==> src/rtl/wave_meter_pkg.sv <==
// Shared register map, control/status bit positions and detector state encoding
// for the wave_meter block.
package wave_meter_pkg;

  localparam logic [2:0] OffCtrl   = 3'd0;
  localparam logic [2:0] OffStatus = 3'd1;
  localparam logic [2:0] OffPeriod = 3'd2;
  localparam logic [2:0] OffPeaks  = 3'd3;
  localparam logic [2:0] OffHyst   = 3'd4;

  localparam int CtrlEnBit  = 0;
  localparam int CtrlClrBit = 1;
  localparam int StatPvBit  = 0;
  localparam int StatOvfBit = 1;

  typedef enum logic [1:0] {
    StSeek    = 2'd0,
    StRising  = 2'd1,
    StFalling = 2'd2
  } det_state_e;

  function automatic logic [31:0] sat_inc(input logic [31:0] v);
    return (v == 32'hFFFF_FFFF) ? v : v + 32'd1;
  endfunction

endpackage

==> src/rtl/wave_meter_if.sv <==
// Single-cycle valid/ready register bus used to reach the wave_meter CSRs.
interface wave_meter_if;
  logic        valid;
  logic        ready;
  logic [3:0]  wstrb;
  logic [31:0] addr;
  logic [31:0] wdata;
  logic [31:0] rdata;

  modport master (output valid, wstrb, addr, wdata, input ready, rdata);
  modport slave  (input valid, wstrb, addr, wdata, output ready, rdata);
endinterface

==> src/rtl/wave_meter_detect.sv <==
// Peak/trough detector with hysteresis; reports extreme events and the clock distance
// between successive maxima to the CSR block.
module wave_meter_detect
  import wave_meter_pkg::*;
(
  input  logic        clk,
  input  logic        resetn,
  input  logic        en_i,
  input  logic        clr_i,
  input  logic [7:0]  hyst_i,
  input  logic [7:0]  in_i,
  output logic        max_evt_o,
  output logic [7:0]  max_val_o,
  output logic        min_evt_o,
  output logic [7:0]  min_val_o,
  output logic        period_evt_o,
  output logic [31:0] period_val_o,
  output logic        ovf_set_o
);

  det_state_e  state_q, state_d;
  logic [7:0]  samp_q, samp_d, prev_q, prev_d;
  logic [7:0]  cur_max_q, cur_max_d, cur_min_q, cur_min_d;
  logic [31:0] cnt_q, cnt_d;
  logic        have_q, have_d;
  logic        rise_done, fall_done;

  // 9-bit sums so samp + hyst cannot wrap around
  assign rise_done = ({1'b0, samp_q} + {1'b0, hyst_i}) < {1'b0, cur_max_q};
  assign fall_done = {1'b0, samp_q} > ({1'b0, cur_min_q} + {1'b0, hyst_i});

  assign max_val_o    = cur_max_q;
  assign min_val_o    = cur_min_q;
  assign period_val_o = sat_inc(cnt_q);

  always_comb begin
    state_d      = state_q;
    samp_d       = samp_q;
    prev_d       = prev_q;
    cur_max_d    = cur_max_q;
    cur_min_d    = cur_min_q;
    cnt_d        = cnt_q;
    have_d       = have_q;
    max_evt_o    = 1'b0;
    min_evt_o    = 1'b0;
    period_evt_o = 1'b0;
    ovf_set_o    = 1'b0;
    if (en_i) begin
      samp_d = in_i;
      prev_d = samp_q;
      cnt_d  = sat_inc(cnt_q);
      case (state_q)
        StSeek: begin
          if (samp_q > prev_q) begin
            state_d   = StRising;
            cur_max_d = samp_q;
          end else if (samp_q < prev_q) begin
            state_d   = StFalling;
            cur_min_d = samp_q;
          end
        end
        StRising: begin
          if (rise_done) begin
            max_evt_o    = 1'b1;
            period_evt_o = have_q;
            have_d       = 1'b1;
            cnt_d        = '0;
            cur_min_d    = samp_q;
            state_d      = StFalling;
          end else if (samp_q > cur_max_q) begin
            cur_max_d = samp_q;
          end
        end
        StFalling: begin
          if (fall_done) begin
            min_evt_o = 1'b1;
            cur_max_d = samp_q;
            state_d   = StRising;
          end else if (samp_q < cur_min_q) begin
            cur_min_d = samp_q;
          end
        end
        default: state_d = StSeek;
      endcase
      ovf_set_o = (cnt_d == 32'hFFFF_FFFF);
    end else begin
      state_d = StSeek;
      cnt_d   = '0;
      have_d  = 1'b0;
    end
    // Clear wins over any event detected in the same cycle
    if (clr_i) begin
      state_d      = StSeek;
      cnt_d        = '0;
      have_d       = 1'b0;
      max_evt_o    = 1'b0;
      min_evt_o    = 1'b0;
      period_evt_o = 1'b0;
      ovf_set_o    = 1'b0;
    end
  end

  always_ff @(posedge clk or negedge resetn) begin
    if (!resetn) begin
      state_q   <= StSeek;
      samp_q    <= '0;
      prev_q    <= '0;
      cur_max_q <= '0;
      cur_min_q <= '0;
      cnt_q     <= '0;
      have_q    <= 1'b0;
    end else begin
      state_q   <= state_d;
      samp_q    <= samp_d;
      prev_q    <= prev_d;
      cur_max_q <= cur_max_d;
      cur_min_q <= cur_min_d;
      cnt_q     <= cnt_d;
      have_q    <= have_d;
    end
  end

endmodule

==> src/rtl/wave_meter.sv <==
// Waveform period/peak meter: CSR bus slave plus the wave_meter_detect detector.
// Define WAVE_METER_HYST_EN to make the hysteresis register writable.
module wave_meter
  import wave_meter_pkg::*;
(
  input logic         clk,
  input logic         resetn,
  wave_meter_if.slave bus,
  input logic [7:0]   in
);

  logic        ready_q, ready_d;
  logic [31:0] rdata_q, rdata_d;
  logic        en_q, en_d;
  logic [31:0] period_q, period_d;
  logic [7:0]  max_q, max_d, min_q, min_d;
  logic        pv_q, pv_d, ovf_q, ovf_d;
  logic [7:0]  hyst;
  logic [2:0]  off;
  logic        accept, wr, wr_byte0, clr;
  logic        max_evt, min_evt, period_evt, ovf_set;
  logic [7:0]  max_val, min_val;
  logic [31:0] period_val;
  logic        unused_bits;

  assign accept   = bus.valid & ~ready_q;
  assign wr       = accept & (|bus.wstrb);
  assign wr_byte0 = wr & bus.wstrb[0];
  assign off      = bus.addr[4:2];
  assign clr      = wr_byte0 & (off == OffCtrl) & bus.wdata[CtrlClrBit];

  assign unused_bits = ^{bus.addr[31:5], bus.addr[1:0], bus.wdata[31:2], bus.wstrb[3:1]};

`ifdef WAVE_METER_HYST_EN
  logic [7:0] hyst_q, hyst_d;

  always_comb begin
    hyst_d = hyst_q;
    if (wr_byte0 && off == OffHyst) hyst_d = bus.wdata[7:0];
  end

  always_ff @(posedge clk or negedge resetn) begin
    if (!resetn) hyst_q <= '0;
    else         hyst_q <= hyst_d;
  end

  assign hyst = hyst_q;
`else
  assign hyst = 8'h00;
`endif

  always_comb begin
    ready_d = accept;
    rdata_d = 32'h0;
    if (accept && bus.wstrb == 4'h0) begin
      case (off)
        OffCtrl:   rdata_d[CtrlEnBit] = en_q;
        OffStatus: begin
          rdata_d[StatPvBit]  = pv_q;
          rdata_d[StatOvfBit] = ovf_q;
        end
        OffPeriod: rdata_d = period_q;
        OffPeaks:  rdata_d = {16'h0, min_q, max_q};
        OffHyst:   rdata_d = {24'h0, hyst};
        default:   rdata_d = 32'h0;
      endcase
    end
  end

  always_comb begin
    en_d     = en_q;
    period_d = period_q;
    max_d    = max_q;
    min_d    = min_q;
    pv_d     = pv_q;
    ovf_d    = ovf_q;
    if (wr_byte0 && off == OffCtrl) en_d = bus.wdata[CtrlEnBit];
    if (clr) begin
      period_d = '0;
      max_d    = '0;
      min_d    = '0;
      pv_d     = 1'b0;
      ovf_d    = 1'b0;
    end else begin
      if (max_evt) max_d = max_val;
      if (min_evt) min_d = min_val;
      if (period_evt) begin
        period_d = period_val;
        pv_d     = 1'b1;
      end
      if (ovf_set) ovf_d = 1'b1;
    end
  end

  always_ff @(posedge clk or negedge resetn) begin
    if (!resetn) begin
      ready_q  <= 1'b0;
      rdata_q  <= '0;
      en_q     <= 1'b0;
      period_q <= '0;
      max_q    <= '0;
      min_q    <= '0;
      pv_q     <= 1'b0;
      ovf_q    <= 1'b0;
    end else begin
      ready_q  <= ready_d;
      rdata_q  <= rdata_d;
      en_q     <= en_d;
      period_q <= period_d;
      max_q    <= max_d;
      min_q    <= min_d;
      pv_q     <= pv_d;
      ovf_q    <= ovf_d;
    end
  end

  assign bus.ready = ready_q;
  assign bus.rdata = rdata_q;

  wave_meter_detect u_detect (
    .clk          (clk),
    .resetn       (resetn),
    .en_i         (en_q),
    .clr_i        (clr),
    .hyst_i       (hyst),
    .in_i         (in),
    .max_evt_o    (max_evt),
    .max_val_o    (max_val),
    .min_evt_o    (min_evt),
    .min_val_o    (min_val),
    .period_evt_o (period_evt),
    .period_val_o (period_val),
    .ovf_set_o    (ovf_set)
  );

endmodule

==> src/flat_wrapper.sv <==
// flat-port wrapper written by rule: the top's interface ports become plain ports
module wave_meter_flat import wave_meter_pkg::*;
  (clk, resetn, in, bus_valid, bus_wstrb, bus_addr, bus_wdata, bus_ready, bus_rdata);
  wave_meter_if bus_i ();
  input logic clk;
  input logic resetn;
  input logic [7:0] in;
  input wire logic [$bits(bus_i.valid)-1:0] bus_valid;
  input wire logic [$bits(bus_i.wstrb)-1:0] bus_wstrb;
  input wire logic [$bits(bus_i.addr)-1:0] bus_addr;
  input wire logic [$bits(bus_i.wdata)-1:0] bus_wdata;
  output wire logic [$bits(bus_i.ready)-1:0] bus_ready;
  output wire logic [$bits(bus_i.rdata)-1:0] bus_rdata;
  assign bus_i.valid = bus_valid;
  assign bus_i.wstrb = bus_wstrb;
  assign bus_i.addr = bus_addr;
  assign bus_i.wdata = bus_wdata;
  assign bus_ready = bus_i.ready;
  assign bus_rdata = bus_i.rdata;
  wave_meter u_core (.clk(clk), .resetn(resetn), .bus(bus_i), .in(in));
endmodule
==> config.mk <==
export PLATFORM = asap7
export DESIGN_NAME = wave_meter_flat
export DESIGN_NICKNAME = d
export VERILOG_FILES = /design/src/rtl/wave_meter_pkg.sv /design/src/rtl/wave_meter_if.sv /design/src/rtl/wave_meter_detect.sv /design/src/rtl/wave_meter.sv /design/src/flat_wrapper.sv
export SDC_FILE = /design/constraint.sdc
export NUM_CORES = 1
export LEC_CHECK = 0
export BUFFER_PORTS_ARGS = -buffer_cell BUFx2_ASAP7_75t_R
export CAP_MARGIN = 20
export CORE_MARGIN = 1
export CORE_UTILIZATION = 60
export CORNER = TC
export DETAILED_ROUTE_END_ITERATION = 8
export PLACE_DENSITY = 0.89
export SLEW_MARGIN = 20
export SYNTH_ARGS = -nofsm -noshare
export SYNTH_HDL_FRONTEND = slang
export SYNTH_SLANG_ARGS = --single-unit
==> constraint.sdc <==
# times in ps, capacitances in fF
create_clock -name clk -period 1120 [get_ports clk]
set_clock_uncertainty 20 [all_clocks]
set_input_delay 168 -clock clk [delete_from_list [all_inputs] [get_ports clk]]
set_output_delay 168 -clock clk [all_outputs]
set_load 3 [all_outputs]
-- Word level (Yosys, flattened, before mapping)
Cells that the tools add are included.
- add/sub/neg operators: 1
- magnitude comparators: 6
- equal/unequal tests: 21
- multiplexer cells: 56
- bitwise operators: 6
- reductions and logical operators: 15
- operator list (cell ; count):
    two-way mux 32 bit ; 9
    two-way mux 8 bit ; 13
    == test 32 bit (second input constant) ; 2
    case mux 30 bit (2 select lines) ; 1
    case mux 8 bit (3 select lines) ; 2
    adder 32 x 1 -> 32 bit (second input constant) ; 1
    > comparator 8 bit ; 3
    less-than comparator 8 bit ; 3
    two-way mux 1 bit ; 22
    inequality test 2 bit (second input constant) ; 9
    two-way mux 2 bit ; 6
    inequality test 4 bit (second input constant) ; 2
    nonzero test 2 bit ; 4
    AND reduction 7 bit ; 1
    == test 3 x 2 -> 1 bit (second input constant) ; 2
    inequality test 3 bit (second input constant) ; 2
    case mux 2 bit (3 select lines) ; 1
    AND reduction 6 bit ; 1
    bitwise AND 1 bit ; 5
    inequality test 5 bit (second input constant) ; 1
    logical NOT 4 bit ; 1
    case mux 1 bit (4 select lines) ; 1
    OR reduction 4 bit ; 1
    == test 3 x 1 -> 1 bit (second input constant) ; 1
    other kinds (10) ; 11
- register bits: 151
- input port bits: 79
- output and inout bits: 33
- logic and storage cells: 120

-- Longest topological paths before layout
Gate-level depths: netlist of run 1.
- depth after elaboration: 10
- gate-level depth with buffers: 11

-- Cells and area by module
From an unflattened synthesis of run 1, not the netlist that was laid out.
- cell total of the unflattened synthesis: 879
- area, all modules: 127.910 um2
- modules (own cells, without submodules) (module ; times used ; cells each ; area an instance (um2)):
    wave_meter_detect ; 1 ; 546 ; 74.795
    wave_meter ; 1 ; 333 ; 53.115

-- Least setup slack after synthesis of run 1
Ideal clock, no wire load.
- path type: input -> register
- from: input bus_addr[2]
- to: register u_core.period_q[0]
- library setup time: 8.8 ps
- data arrival time: 460.6 ps
- required time: 1091.2 ps
- slack: 630.7 ps
- stages on the path: 11
- buffers on the path: 3
- cell sequence: BUFx2 NOR2x1 AND4x1 NAND2x1 AND2x2 INVx1 OR2x2 BUFx3 NOR2x1 BUFx2 AO22x1
- word-level cells in the longest chain between the ends: 5
- elaborated cells on any way between the ends: 6
- classes of those cells: 2 x mux; 2 x bitwise; 2 x reduce/logical
- ends and longest elaborated chain (item ; line ; source):
    start, declared ; flat_wrapper.sv:10 ; input wire logic [$bits(bus_i.addr)-1:0] bus_addr;
    logical NOT 3 bit * ; wave_meter.sv:30 ; assign clr = wr_byte0 & (off == OffCtrl) & bus.wdata[CtrlClrBit];
    bitwise AND 1 bit * (2 in series) ; wave_meter.sv:30 ;
    two-way mux 1 bit ; wave_meter_detect.sv:92 ; if (clr_i) begin
    nonzero test 2 bit (no line) ; - ;
    end signal, assigned ; wave_meter.sv:109 ; period_q <= period_d;
    end, declared ; wave_meter.sv:15 ; logic [31:0] period_q, period_d;
Mark *: on every way between the ends. The rest lies on a longest branch, timed or not.
A chain may end at the register's enable or synchronous reset.

-- Worst setup path after layout of run 1
- from: register u_core.u_detect.samp_q[4]
- to: register u_core.period_q[30]
- word-level cells in the longest chain between the ends: 6
- ends and longest elaborated chain (item ; line ; source):
    start, declared ; wave_meter_detect.sv:22 ; logic [7:0] samp_q, samp_d, prev_q, prev_d;
    start signal, assigned ; wave_meter_detect.sv:114 ; samp_q <= samp_d;
    less-than comparator 8 bit ; wave_meter_detect.sv:29 ; assign rise_done = ({1'b0, samp_q} + {1'b0, hyst_i}) < {1'b0, cur_max_q};
    two-way mux 1 bit ; wave_meter_detect.sv:63 ; if (rise_done) begin
    two-way mux 1 bit ; wave_meter_detect.sv:52 ; case (state_q)
    two-way mux 1 bit ; wave_meter_detect.sv:48 ; if (en_i) begin
    two-way mux 1 bit ; wave_meter_detect.sv:92 ;
    nonzero test 2 bit (no line) ; - ;
Every way passes these cells.

==> results of run 1 <==
-- worst max-delay path: stages (launching register included) --
cell and delay (ps):
DFFASRHQNx1_ASAP7_75t_R 89, INVx1_ASAP7_75t_R 46, AOI22x1_ASAP7_75t_R 17, AO221x1_ASAP7_75t_R 35, AOI22x1_ASAP7_75t_R 20, OR4x1_ASAP7_75t_R 109, OAI21x1_ASAP7_75t_R 84, NAND2x1_ASAP7_75t_R 111
AO22x1_ASAP7_75t_R 52
-- cells in the final DEF (no fill, tap or decap), types with 3 or more instances in the layout --
cell                      instances
BUFx2_ASAP7_75t_R                51
AO22x1_ASAP7_75t_R               31
DFFASRHQNx1_ASAP7_75t_R         151
AND4x1_ASAP7_75t_R                6
OR3x1_ASAP7_75t_R                13
AO21x1_ASAP7_75t_R               42
NAND2x1_ASAP7_75t_R              51
OA21x2_ASAP7_75t_R               30
CKINVDCx5p33_ASAP7_75t_R          5
AND2x2_ASAP7_75t_R               23
OR2x2_ASAP7_75t_R                10
AOI22x1_ASAP7_75t_R               5
INVx1_ASAP7_75t_R               105
OR5x1_ASAP7_75t_R                 4
AOI21x1_ASAP7_75t_R               3
XOR2x2_ASAP7_75t_R               29
OA211x2_ASAP7_75t_R              28
XNOR2x2_ASAP7_75t_R               8
TIEHIx1_ASAP7_75t_R             151
AND3x1_ASAP7_75t_R               42
AND5x1_ASAP7_75t_R                3
NOR2x1_ASAP7_75t_R               22
AO221x1_ASAP7_75t_R               4
OAI22x1_ASAP7_75t_R              14
MAJx2_ASAP7_75t_R                 3
BUFx10_ASAP7_75t_R               16
AOI211x1_ASAP7_75t_R              3
OAI21x1_ASAP7_75t_R               5
OR4x1_ASAP7_75t_R                18
INVx6_ASAP7_75t_R                 3
-- path summary, 6_finish.rpt --
| path | end | cells past startpoint | slack [ps] | from |
|---|---|---|---|---|
| worst max-delay path | u_core.period_q[30]$_DFFE_PN0P_ | 8 | 503 | u_core.u_detect.samp_q[4]$_DFFE_PN0P_ |
| worst min-delay path | u_core.bus.rdata[30]$_DFF_PN0_ | 2 | 36 | u_core.period_q[30]$_DFFE_PN0P_ |
| worst max register to register | u_core.period_q[30]$_DFFE_PN0P_ | 8 | 503 | u_core.u_detect.samp_q[4]$_DFFE_PN0P_ |
| worst min register to register | u_core.bus.rdata[30]$_DFF_PN0_ | 2 | 36 | u_core.period_q[30]$_DFFE_PN0P_ |
| max in group asynchronous | u_core.bus.rdata[24]$_DFF_PN0_ | 2 | 819 | resetn |
| min in group asynchronous | u_core.u_detect.samp_q[5]$_DFFE_PN0P_ | 1 | 88 | resetn |
-- power breakdown --
| part | internal (mW) | leakage, nW | total (mW) | switching [mW] |
|---|---|---|---|---|
| sequential | 0.158 | 23.3 | 0.195 | 0.0368 |
| combinational | 0.0954 | 49.0 | 0.185 | 0.0896 |
| clock | 0.0711 | 7.10 | 0.144 | 0.0728 |
-- cell families (layout without fill, tap and decap cells) --
| group | after synthesis | in the layout | share of synthesized area |
|---|---|---|---|
| buffers and inverters | 141 | 191 | 0.06745 |
| AOI/OAI and AO/OA | 172 | 172 | 0.1825 |
| and+or+nand+nor | 199 | 199 | 0.1669 |
| xor gates and xnor gates | 38 | 38 | 0.05585 |
| DFF | 151 | 151 | 0.5233 |
| adders and majority gates | 3 | 3 | 0.003599 |
| other | 1 | 151 | 0.0003999 |
-- layout make-up --
cell class,count,area [sq um],area share
Clock buffer,17,3.368,0.02672
Clock inverter,15,2.668,0.02117
Inverter,105,4.593,0.03644
Multi-Input combinational cell,412,44.72,0.3548
Sequential cell,151,57.24,0.4541
Tap cell,98,2.858,0.02267
Tie cell,151,6.605,0.05240
Timing Repair Buffer,54,3.995,0.03169
-- routing by layer --
layer / up-vias / global-route usage / routed length, um
M1: 2614 / - / -
M2: 4053 / 0.2424 / 641
M3: 583 / 0.2053 / 1015
M4: 43 / 0.02890 / 273
M5: 0 / 0.02463 / 37
M6: 0 / 0 / 0
M7: - / 0 / 0
-- registers in the layout (all words and copies together), names as in the netlist, 2 cells and up --
signal                     flops
u_core.period_q               32
u_core.u_detect.samp_q         8
u_core.u_detect.prev_q         8
u_core.max_q                   8
u_core.min_q                   8
u_core.u_detect.state_q        2
u_core.u_detect.min_val_o      8
u_core.u_detect.cnt_q         32
u_core.u_detect.max_val_o      8
u_core.bus.rdata              32
-- per-stage QoR --
| step | utilization | setup slack (ps) | hold slack (ps) | area (sq um) |
|---|---|---|---|---|
| 6_report | 0.7085 | 503.0 | 35.84 | 126.0 |
| 2_1_floorplan | - | 630.7 | 35.21 | 115.9 |
| 3_3_place_gp | 0.6746 | 443.0 | 39.08 | 120.0 |
| 4_1_cts | 0.7085 | 510.7 | 38.30 | 126.0 |
| 5_1_grt | 0.7085 | 481.0 | 39.20 | 126.0 |
| 3_5_place_dp | 0.6746 | 438.5 | 39.84 | 120.0 |
==> results.env, run 1 <==
STATUS='complete, no violations'
YOSYSTOPAREACELL='DFFASRHQNx1_ASAP7_75t_R'
POST-SYNTH-TOP-COUNT-CELL='DFFASRHQNx1_ASAP7_75t_R'
TRITONCTS_SINK_COUNT=151
SYNTHESIZED_AREA_DIVIDED_BY_SYNTHESIZED_CELL_COUNT_SQ_UM=0.1551
CELLPOWERDENSITY_mW_PER_MM2=4156
TNS_PS=0
MAX_FREQ_MHz=1621
SETUP_VIOLATIONS=0
FINISH.CELL_COUNT_WITHOUT_FILLERS=1003
GRT_SETUP_UNREPAIRED='no'
SYNTH_COMMONEST_CELLS='151 x DFFASRHQNx1_ASAP7_75t_R, 105 x INVx1_ASAP7_75t_R, 51 x NAND2x1_ASAP7_75t_R, 42 x AND3x1_ASAP7_75t_R, 42 x AO21x1_ASAP7_75t_R'
IR_DROP_mV=1.943
ROUTEDWLPERCELL_UM=1.961
ANTENNA-DIODE-COUNT=0
CTS_SETUP_BUFFERS=0
START_KIND='flip-flop'
TIMING_WORST_SETUP_PATH_TYPE='reg -> reg'
PIN_COUNT_OF_THE_BIGGEST_NET_ENTERING_GLOBAL_ROUTING=78
PLACE_HPWL_MM=1.381
YS_SEQ_ELEMENTS=151
GRT_UTIL_ALL_LAYERS=0.1020
DRT.ANTENNA.VIOLATING_NETS=0
DP_CELLS=971
DIE_HEIGHT_UM=15.50
CTS_HOLD_REPAIR.BUFFERS=0
VIA_COUNT_OF_THE_FIRST_GLOBAL_ROUTING_PASS=6431
MAX_SLEW.WORST_PIN.SLEW_PS=238.7
GP_CONGESTION=0.5498
LEAKAGEPOWER_nW=79.44
FINALHOLDVIOLATIONS=0
FLOORPLAN.CORE_AREA_SQ_UM=177.9
ARRIVAL_PS=661
FILLERINSTANCES=831
CLK_TRANSITION_REPORTED_PATHS_PS=19
MAX_CAP_VIOL_COUNT=0
DRC=0
CTS_BUFFERS=17
SYNTH_TOP_CELL_AREA_SHARE=0.5233
DRT_FIRST_PASS_ITERS=4
FLOORPLAN.INITIALDENSITY=0.6149
FIRST_ITER_VIOLATIONS=224
NETLIST_AREA_SQ_UM=109.4
TIMING.CRITICAL_PATH.FANOUT_MAX=30
ROW_CNT=49
POST_CTS_RESIZED=0
SYNTHCELLS=705
TIMING.FINAL.CRIT_SHARE=0.5509
CP.REQUIRED_PS=1164
CTS.HTREE.LEVELS=4
NUM_IO_PINS=112
CTS_TREE='done'
GRT_PASS1_WL_MM=3.185
SYNTH_FLOP_CELL='DFFASRHQNx1_ASAP7_75t_R'
DIE-WIDTH_UM=15.50
FIN_NETS=971
ROUTED-VIA-COUNT=7293
HOLD_CLASS='reg -> reg'
DIE_AREA_SQ_UM=240.3
CLOCK_LATENCY_PS=87
FINALMAXSLEWVIOLATIONS=0
YS_TOP_CELLS_BY_AREA='DFFASRHQNx1_ASAP7_75t_R 52%, XOR2x2_ASAP7_75t_R 4.3%, INVx1_ASAP7_75t_R 4.2%'
SYNTHESIS.YOSYS.WARNINGS=1
CTSLONGESTPATHBUFFERS=2
LAYOUT-AREA-OVERHEAD-VS-SYNTH_PCT=15.24
SYNTH_CELL_TYPES=40
SYNTH_SEQ_AREA_SHARE=0.5233
CTS-ROOT-BUF='BUFx4_ASAP7_75t_R'
VIA_PER_INST=7.271
FINAL_LAYOUT_SIZE_SUFFIX_GT1_FRAC=0.2497
GRT_OVERFLOW_TOTAL=0
WORST_SLEW_MARGIN_REL=0.2540
WORST_SETUP_PATH_END_KIND='flip-flop'
SUM_OF_ROUTED_WIRE_LENGTH_OVER_ALL_LAYERS_MM=1.967
ASYNC_RESET_FF_FRAC=1.000
FINAL_PERIOD_DEMAND_OF_THE_WORST_PATH_PS=617.0
PORT-BUFFER-COUNT=52
P_TOTAL_uW=523.9
Power figures use the tool's default switching activity.
==> inputs of run 2 (changes only) <==
- CORE_UTILIZATION: 60 -> 58
- PLACE_DENSITY: 0.89 -> 0.86
- clock period: 1120 -> 630 ps (I/O delays scaled with it)
==> run 2 against run 1 <==
  * Wire length down 0.10%
  * Sequential cell count stayed put
  * Sequential power increased by 78%
  * Combinational power increased by 79%
  * Critical endpoint is now u_core.period_q[18]$_DFFE_PN0P_
  * Critical path depth unchanged
  * Largest cell class unchanged
  * Sequential share of layout area is 0.33 points lower
  * Total power grew 80%
  * Utilization down 2.0 points
  * Largest power group unchanged
  * Non-clock buffer count increased by 3
  * Critical path type unchanged
  * Register-to-register slack lost 410 ps
  * Worst hold slack got worse by 28 ps
==> results.env, run 2 (synthesized netlist as in run 1, its figures left out) <==
DRT.ANTENNA.VIOLATING_NETS=0
LAYOUT.CORE_UTILIZATION=0.6885
FINAL_PERIOD_DEMAND_OF_THE_WORST_PATH_PS=538.6
CLOCK_LATENCY_PS=87
NUM_IO_PINS=112
FIRST_ITER_VIOLATIONS=273
MIN_DELAY_WORST_ENDPOINT='u_core.u_detect.samp_q[6]$_DFFE_PN0P_'
FINALHOLDVIOLATIONS=0
GLOBALROUTEM3UTIL=0.1984
FILLERINSTANCES=844
VIA_PER_INST=7.168
FINALMAXSLEWVIOLATIONS=0
CRITICAL-PATH-MAX-STAGE-DELAY_PS=107
CP_CELL_SEQUENCE='INVx1, AOI22x1, AO221x1, AOI22x1, OR4x1, OAI21x1, NAND2x1, AO22x1'
REG2REG_SLACK_PS=91
CTS.HTREE.LEVELS=4
PIN_COUNT_OF_THE_BIGGEST_NET_ENTERING_GLOBAL_ROUTING=84
SUM_OF_ROUTED_WIRE_LENGTH_OVER_ALL_LAYERS_MM=1.965
WORST_SETUP_PATH_END_KIND='flip-flop'
VIA_COUNT_OF_THE_FIRST_GLOBAL_ROUTING_PASS=6439
CTS_BUFFERS=17
DRT_FIRST_PASS_ITERS=4
GRT_PASS1_WL_MM=3.151
ROUTEDWLPERCELL_UM=1.949
CTS_TREE='done'
PORT-BUFFER-COUNT=52
DIE_HEIGHT_UM=15.73
TIMING.CRITICAL_PATH.FANOUT_MAX=27
SETUP_VIOLATIONS=0
GRT_OVERFLOW_TOTAL=0
LAYOUT-AREA-OVERHEAD-VS-SYNTH_PCT=16.09
ARRIVAL_PS=584
FLOORPLAN.INITIALDENSITY=0.5930
POST_CTS_RESIZED=0
ROW_CNT=50
IR_DROP_mV=3.128
CRIT_TOP_CELL='AOI22x1_ASAP7_75t_R'
ROUTED-VIA-COUNT=7225
DRC=0
NUMBER_OF_CELLS_ON_THE_WORST_REG_TO_REG_PATH=8
FINALHOLDWORSTSLACK_PS=7.696
MAX_FREQ_MHz=1857
CTS-ROOT-BUF='BUFx4_ASAP7_75t_R'
LEAKAGEPOWER_nW=80.17
HOLD_CLASS='in -> reg'
TNS_PS=0
START_KIND='flip-flop'
WORST_SLEW_MARGIN_REL=0.3557
STATUS='complete, no violations'
GR-MAX-USAGE-LAYER='M2'
DIE_AREA_SQ_UM=247.5
GRT_UTIL_ALL_LAYERS=0.09842
R2R_START='u_core.u_detect.samp_q[4]$_DFFE_PN0P_'
MAX_CAP_VIOL_COUNT=0
WORST_HOLD_PATH_CELLS=2
CTS_HOLD_REPAIR.BUFFERS=0
CLK_TRANSITION_REPORTED_PATHS_PS=17
PLACEMENT.SETUP.WORST_SLACK_PS=107.0
COMMONEST_NON_FILL_NON_TAP_CELLS_IN_THE_LAYOUT='151 x DFFASRHQNx1_ASAP7_75t_R, 151 x TIEHIx1_ASAP7_75t_R, 105 x INVx1_ASAP7_75t_R, 51 x NAND2x1_ASAP7_75t_R, 51 x BUFx2_ASAP7_75t_R'
CTS_SETUP_BUFFERS=0
FIN_NETS=974
R2R-END='u_core.period_q[18]$_DFFE_PN0P_'
CTSLONGESTPATHBUFFERS=2
TIMING.FINAL.CRIT_SHARE=0.8549
HP-START='in[6]'
FINAL_LAYOUT_SIZE_SUFFIX_GT1_FRAC=0.2522
TIMING_WORST_SETUP_PATH_TYPE='reg -> reg'
TRITONCTS_SINK_COUNT=151
FINAL.SETUP.WORST_SLACK_PS=91.44
GP_CONGESTION=0.5612
CP.REQUIRED_PS=675
GLOBALROUTEM2UTIL=0.2313
MAX_SLEW.WORST_PIN.SLEW_PS=206.2
PLACE_HPWL_MM=1.371
GLOBALROUTEM4UTIL=0.03050
FLOORPLAN.CORE_AREA_SQ_UM=184.4
CRITICAL-PATH-SLOWEST-CELL='NAND2x1_ASAP7_75t_R'
ANTENNA-DIODE-COUNT=0
DIE-WIDTH_UM=15.73
GRT_SETUP_UNREPAIRED='no'
CELLPOWERDENSITY_mW_PER_MM2=7411
P_TOTAL_uW=941.0
-- run 2: changes by cell type in the layout (fill, tap and decap cells not counted), moves of 2 or more --
| cell | change |
|---|---|
| CKINVDCx6p67_ASAP7_75t_R | +3 |
| BUFx3_ASAP7_75t_R | +2 |
| CKINVDCx5p33_ASAP7_75t_R | -2 |
| INVx8_ASAP7_75t_R | -2 |
-- run 2: per-stage QoR --
step,cell area [sq um],instances
floorplan,115.9,855
global placement,120.4,976
detailed placement,120.4,976
CTS,127.0,1008
global route,127.0,1008
finish,127.0,1008
-- run 2: layout make-up --
type / instances / area [sq um] / share of cell area
Clock inverter: 14 / 3.018 / 0.02377
Multi-Input combinational cell: 412 / 44.72 / 0.3522
Inverter: 105 / 4.593 / 0.03617
Sequential cell: 151 / 57.24 / 0.4508
Timing Repair Buffer: 57 / 4.316 / 0.03399
Clock buffer: 18 / 3.572 / 0.02813
Tie cell: 151 / 6.605 / 0.05202
Tap cell: 100 / 2.916 / 0.02296
-- run 2: worst max-delay path, delay by kind of cell (launching register included) --
family	cells	cell delay, ps
flops	1	88
buf+inv	1	47
simple gates	2	165
compound gates	5	186
-- run 2: metal layers --
layer,share of wire,wire (um)
M2,0.34,663
M3,0.51,1001
M4,0.13,264
M5,0.018,36
M6,0,0
M7,0,0
-- run 2: where the power goes --
part	internal (mW)	total, mW	switching (mW)
Combinational	0.171	0.331	0.160
Clock	0.133	0.263	0.130
Sequential	0.281	0.347	0.0655
Total	0.585	0.941	0.356
-- run 2: how the worst max path moves through the flow --
| stage | from | end | depth (start not counted) |
|---|---|---|---|
| 2_1_floorplan | u_core.u_detect.cnt_q[3]$_DFF_PN0_ | u_core.ovf_q$_DFFE_PN0P_ | 9 |
| 3_3_place_gp | u_core.u_detect.samp_q[4]$_DFFE_PN0P_ | u_core.period_q[11]$_DFFE_PN0P_ | 8 |
| 3_5_place_dp | u_core.u_detect.samp_q[4]$_DFFE_PN0P_ | u_core.period_q[30]$_DFFE_PN0P_ | 8 |
| 4_1_cts | u_core.u_detect.samp_q[4]$_DFFE_PN0P_ | u_core.period_q[8]$_DFFE_PN0P_ | 8 |
| 5_1_grt | u_core.u_detect.samp_q[5]$_DFFE_PN0P_ | u_core.period_q[24]$_DFFE_PN0P_ | 8 |
| 6_report | u_core.u_detect.samp_q[4]$_DFFE_PN0P_ | u_core.period_q[18]$_DFFE_PN0P_ | 8 |
==> inputs of run 3 (changes only) <==
- CORE_UTILIZATION: 58 -> 60
- PLACE_DENSITY: 0.86 -> 0.83
- SYNTH_HIERARCHICAL: unset -> 1
- SYNTH_MINIMUM_KEEP_SIZE: unset -> 0
==> run 3 against run 2 <==
  * Cell count grew 19%
  * Synthesized area is 17% higher
  * Worst hold slack lost 0.61 ps
  * Largest cell class is now multi-input combinational cells
  * Largest power group is now combinational cells
==> results.env, run 3 <==
FINISH.CELL_COUNT_WITHOUT_FILLERS=1201
NUMBER_OF_CELLS_ON_THE_WORST_REG_TO_REG_PATH=11
ARRIVAL_PS=591
YS_SEQ_ELEMENTS=151
FINAL_PERIOD_DEMAND_OF_THE_WORST_PATH_PS=545.8
FLOORPLAN.INITIALDENSITY=0.6153
DIE_AREA_SQ_UM=275.6
GLOBALROUTEM3UTIL=0.2200
M3ROUTEDLENGTH_MM=1.220
GLOBALROUTEM2UTIL=0.2482
GRT_PASS1_WL_MM=3.850
SYNTHCELLS=879
CELLPOWERDENSITY_mW_PER_MM2=8536
FINAL_LAYOUT_SIZE_SUFFIX_GT1_FRAC=0.3242
DIE-WIDTH_UM=16.60
CLOCK_LATENCY_PS=86
VIA_COUNT_OF_THE_FIRST_GLOBAL_ROUTING_PASS=7875
CTS-ROOT-BUF='BUFx4_ASAP7_75t_R'
GR-MAX-USAGE-LAYER='M2'
SYNTHESIS.YOSYS.WARNINGS=34
MAX_FREQ_MHz=1832
FIRST_ITER_VIOLATIONS=304
TIMING_WORST_SETUP_PATH_TYPE='reg -> reg'
MAX_CAP_VIOL_COUNT=0
TNS_PS=0
SYNTH_FLOP_CELL='DFFASRHQNx1_ASAP7_75t_R'
FINALHOLDVIOLATIONS=0
CP.REQUIRED_PS=675
MIN_DELAY_WORST_ENDPOINT='u_core/u_detect/samp_q[4]$_DFFE_PN0P_'
GRT_UTIL_ALL_LAYERS=0.1059
SYNTH_SEQ_AREA_SHARE=0.4475
STATUS='complete, no violations'
GLOBALROUTEM4UTIL=0.02293
CRIT_TOP_CELL='AND4x1_ASAP7_75t_R'
HP-START='in[4]'
PATH_DELAY_FAMILY='simple AND/OR/NAND/NOR gates'
ASYNC_RESET_FF_FRAC=1.000
ROUTEDWLPERCELL_UM=1.968
START_KIND='flip-flop'
TIMING.FINAL.CRIT_SHARE=0.8664
CLK_TRANSITION_REPORTED_PATHS_PS=18
DRC=0
CTS_TREE='done'
LEAKAGEPOWER_nW=96.90
VIA_PER_INST=7.317
DRT.ANTENNA.VIOLATING_NETS=0
PIN_COUNT_OF_THE_BIGGEST_NET_ENTERING_GLOBAL_ROUTING=89
TIMING.CRITICAL_PATH.FANOUT_MAX=9
ANTENNA-DIODE-COUNT=0
CTS.HTREE.LEVELS=4
PORT-BUFFER-COUNT=52
SUM_OF_ROUTED_WIRE_LENGTH_OVER_ALL_LAYERS_MM=2.363
MAX_SLEW.WORST_PIN.SLEW_PS=213.7
DIE_HEIGHT_UM=16.60
PATH_BUF_INV=1
SYNTH_COMMONEST_CELLS='151 x DFFASRHQNx1_ASAP7_75t_R, 114 x INVx1_ASAP7_75t_R, 98 x NAND2x1_ASAP7_75t_R, 76 x OA211x2_ASAP7_75t_R, 62 x AND2x2_ASAP7_75t_R'
CRITICAL-PATH-MAX-STAGE-DELAY_PS=77
LAYOUT-AREA-OVERHEAD-VS-SYNTH_PCT=13.46
CRITICAL-PATH-SLOWEST-CELL='DFFASRHQNx1_ASAP7_75t_R'
GP_CONGESTION=0.5561
DRT-M2-WL_UM=848
R2R_START='u_core/u_detect/cnt_q[13]$_DFF_PN0_'
POST_CTS_RESIZED=0
SYNTH_CELL_TYPES=46
CP_CELL_SEQUENCE='OR4x1, OR5x1, NOR3x1, BUFx3, OR3x1, XOR2x2, AND4x1, AND4x1, AND4x1, AND4x2, OA21x2'
TRITONCTS_SINK_COUNT=151
NUM_IO_PINS=112
GRT_OVERFLOW_TOTAL=0
SETUP_VIOLATIONS=0
R2R-END='u_core/ovf_q$_DFFE_PN0P_'
CTS_SETUP_BUFFERS=0
WORST_SLEW_MARGIN_REL=0.3321
NETLIST_AREA_SQ_UM=127.9
HOLD_CLASS='in -> reg'
ROUTED-VIA-COUNT=8788
REG2REG_SLACK_PS=84
CTSLONGESTPATHBUFFERS=2
SYNTH_TOP_CELL_AREA_SHARE=0.4475
ROUTE.M4.WL_UM=242
WORSTSETUPPATHDEPTH=11
FINALMAXSLEWVIOLATIONS=0
SYNTHESIZED_AREA_DIVIDED_BY_SYNTHESIZED_CELL_COUNT_SQ_UM=0.1455
CTS_HOLD_REPAIR.BUFFERS=0
GRT_SETUP_UNREPAIRED='no'
COMMONEST_NON_FILL_NON_TAP_CELLS_IN_THE_LAYOUT='151 x DFFASRHQNx1_ASAP7_75t_R, 151 x TIEHIx1_ASAP7_75t_R, 113 x INVx1_ASAP7_75t_R, 98 x NAND2x1_ASAP7_75t_R, 76 x OA211x2_ASAP7_75t_R'
WORST_SETUP_PATH_END_KIND='flip-flop'
ROW_CNT=53
PLACE_HPWL_MM=1.689
IR_DROP_mV=2.747
FLOORPLAN.CORE_AREA_SQ_UM=207.9
DRT_FIRST_PASS_ITERS=4
POST-SYNTH-TOP-COUNT-CELL='DFFASRHQNx1_ASAP7_75t_R'
DP_CELLS=1169
WORST_HOLD_PATH_CELLS=2
FIN_NETS=1166
CTS_BUFFERS=17
YS_TOP_CELLS_BY_AREA='DFFASRHQNx1_ASAP7_75t_R 45%, OA211x2_ASAP7_75t_R 6.9%, NAND2x1_ASAP7_75t_R 6.7%'
YOSYSTOPAREACELL='DFFASRHQNx1_ASAP7_75t_R'
-- run 3: how the worst max path moves through the flow --
stage | from | end | slack (ps)
2_1_floorplan | u_core/u_detect/cnt_q[1]$_DFF_PN0_ | u_core/ovf_q$_DFFE_PN0P_ | 134
6_report | u_core/u_detect/cnt_q[13]$_DFF_PN0_ | u_core/ovf_q$_DFFE_PN0P_ | 84
3_5_place_dp | u_core/u_detect/cnt_q[1]$_DFF_PN0_ | u_core/ovf_q$_DFFE_PN0P_ | 94
5_1_grt | u_core/u_detect/cnt_q[13]$_DFF_PN0_ | u_core/ovf_q$_DFFE_PN0P_ | 75
4_1_cts | u_core/u_detect/cnt_q[13]$_DFF_PN0_ | u_core/ovf_q$_DFFE_PN0P_ | 89
3_3_place_gp | u_core/u_detect/cnt_q[1]$_DFF_PN0_ | u_core/ovf_q$_DFFE_PN0P_ | 97
-- run 3: power by group --
group / switching [mW] / internal (mW) / leakage (nW)
combinational: 0.266 / 0.287 / 64.7
sequential: 0.0831 / 0.342 / 24.9
clock: 0.125 / 0.135 / 7.26
total: 0.475 / 0.764 / 96.9
-- run 3: layout make-up --
type / count / area (sq um)
fill: 1057 / 62.74
multi-input combinational: 555 / 60.93
sequential: 151 / 57.24
tie: 171 / 7.480
timing repair buffer: 71 / 5.599
inverter: 115 / 5.059
clock buffer: 19 / 3.747
tap: 106 / 3.091
clock inverter: 13 / 1.983
-- run 3: metal layers --
metal,share of wire,vias up
M5,0.022,0
M2,0.36,4944
M4,0.10,54
M6,0,0
M7,0,-
M1,-,3204
M3,0.52,586
-- run 3: per-stage QoR --
stage	power, mW	area, sq um	worst slack, ps	hold slack, ps	utilization
finish	1.239	145.1	84.15	7.083	0.6982
global route	1.279	145.1	75.43	2.325	0.6982
CTS	1.232	145.1	88.91	5.657	0.6982
detailed placement	0.9738	139.4	94.46	40.95	0.6706
global placement	0.9654	139.4	96.78	40.60	0.6706
floorplan	0.9154	135.3	133.7	39.71	-
-- run 3: kinds of logic after synthesis --
logic type	share of synthesized area
flops	0.4475
fa+ha+maj	0.01926
simple gates	0.2170
xor+xnor	0.05392
compound gates	0.1861
other cells	0.001026
buf+inv	0.07512
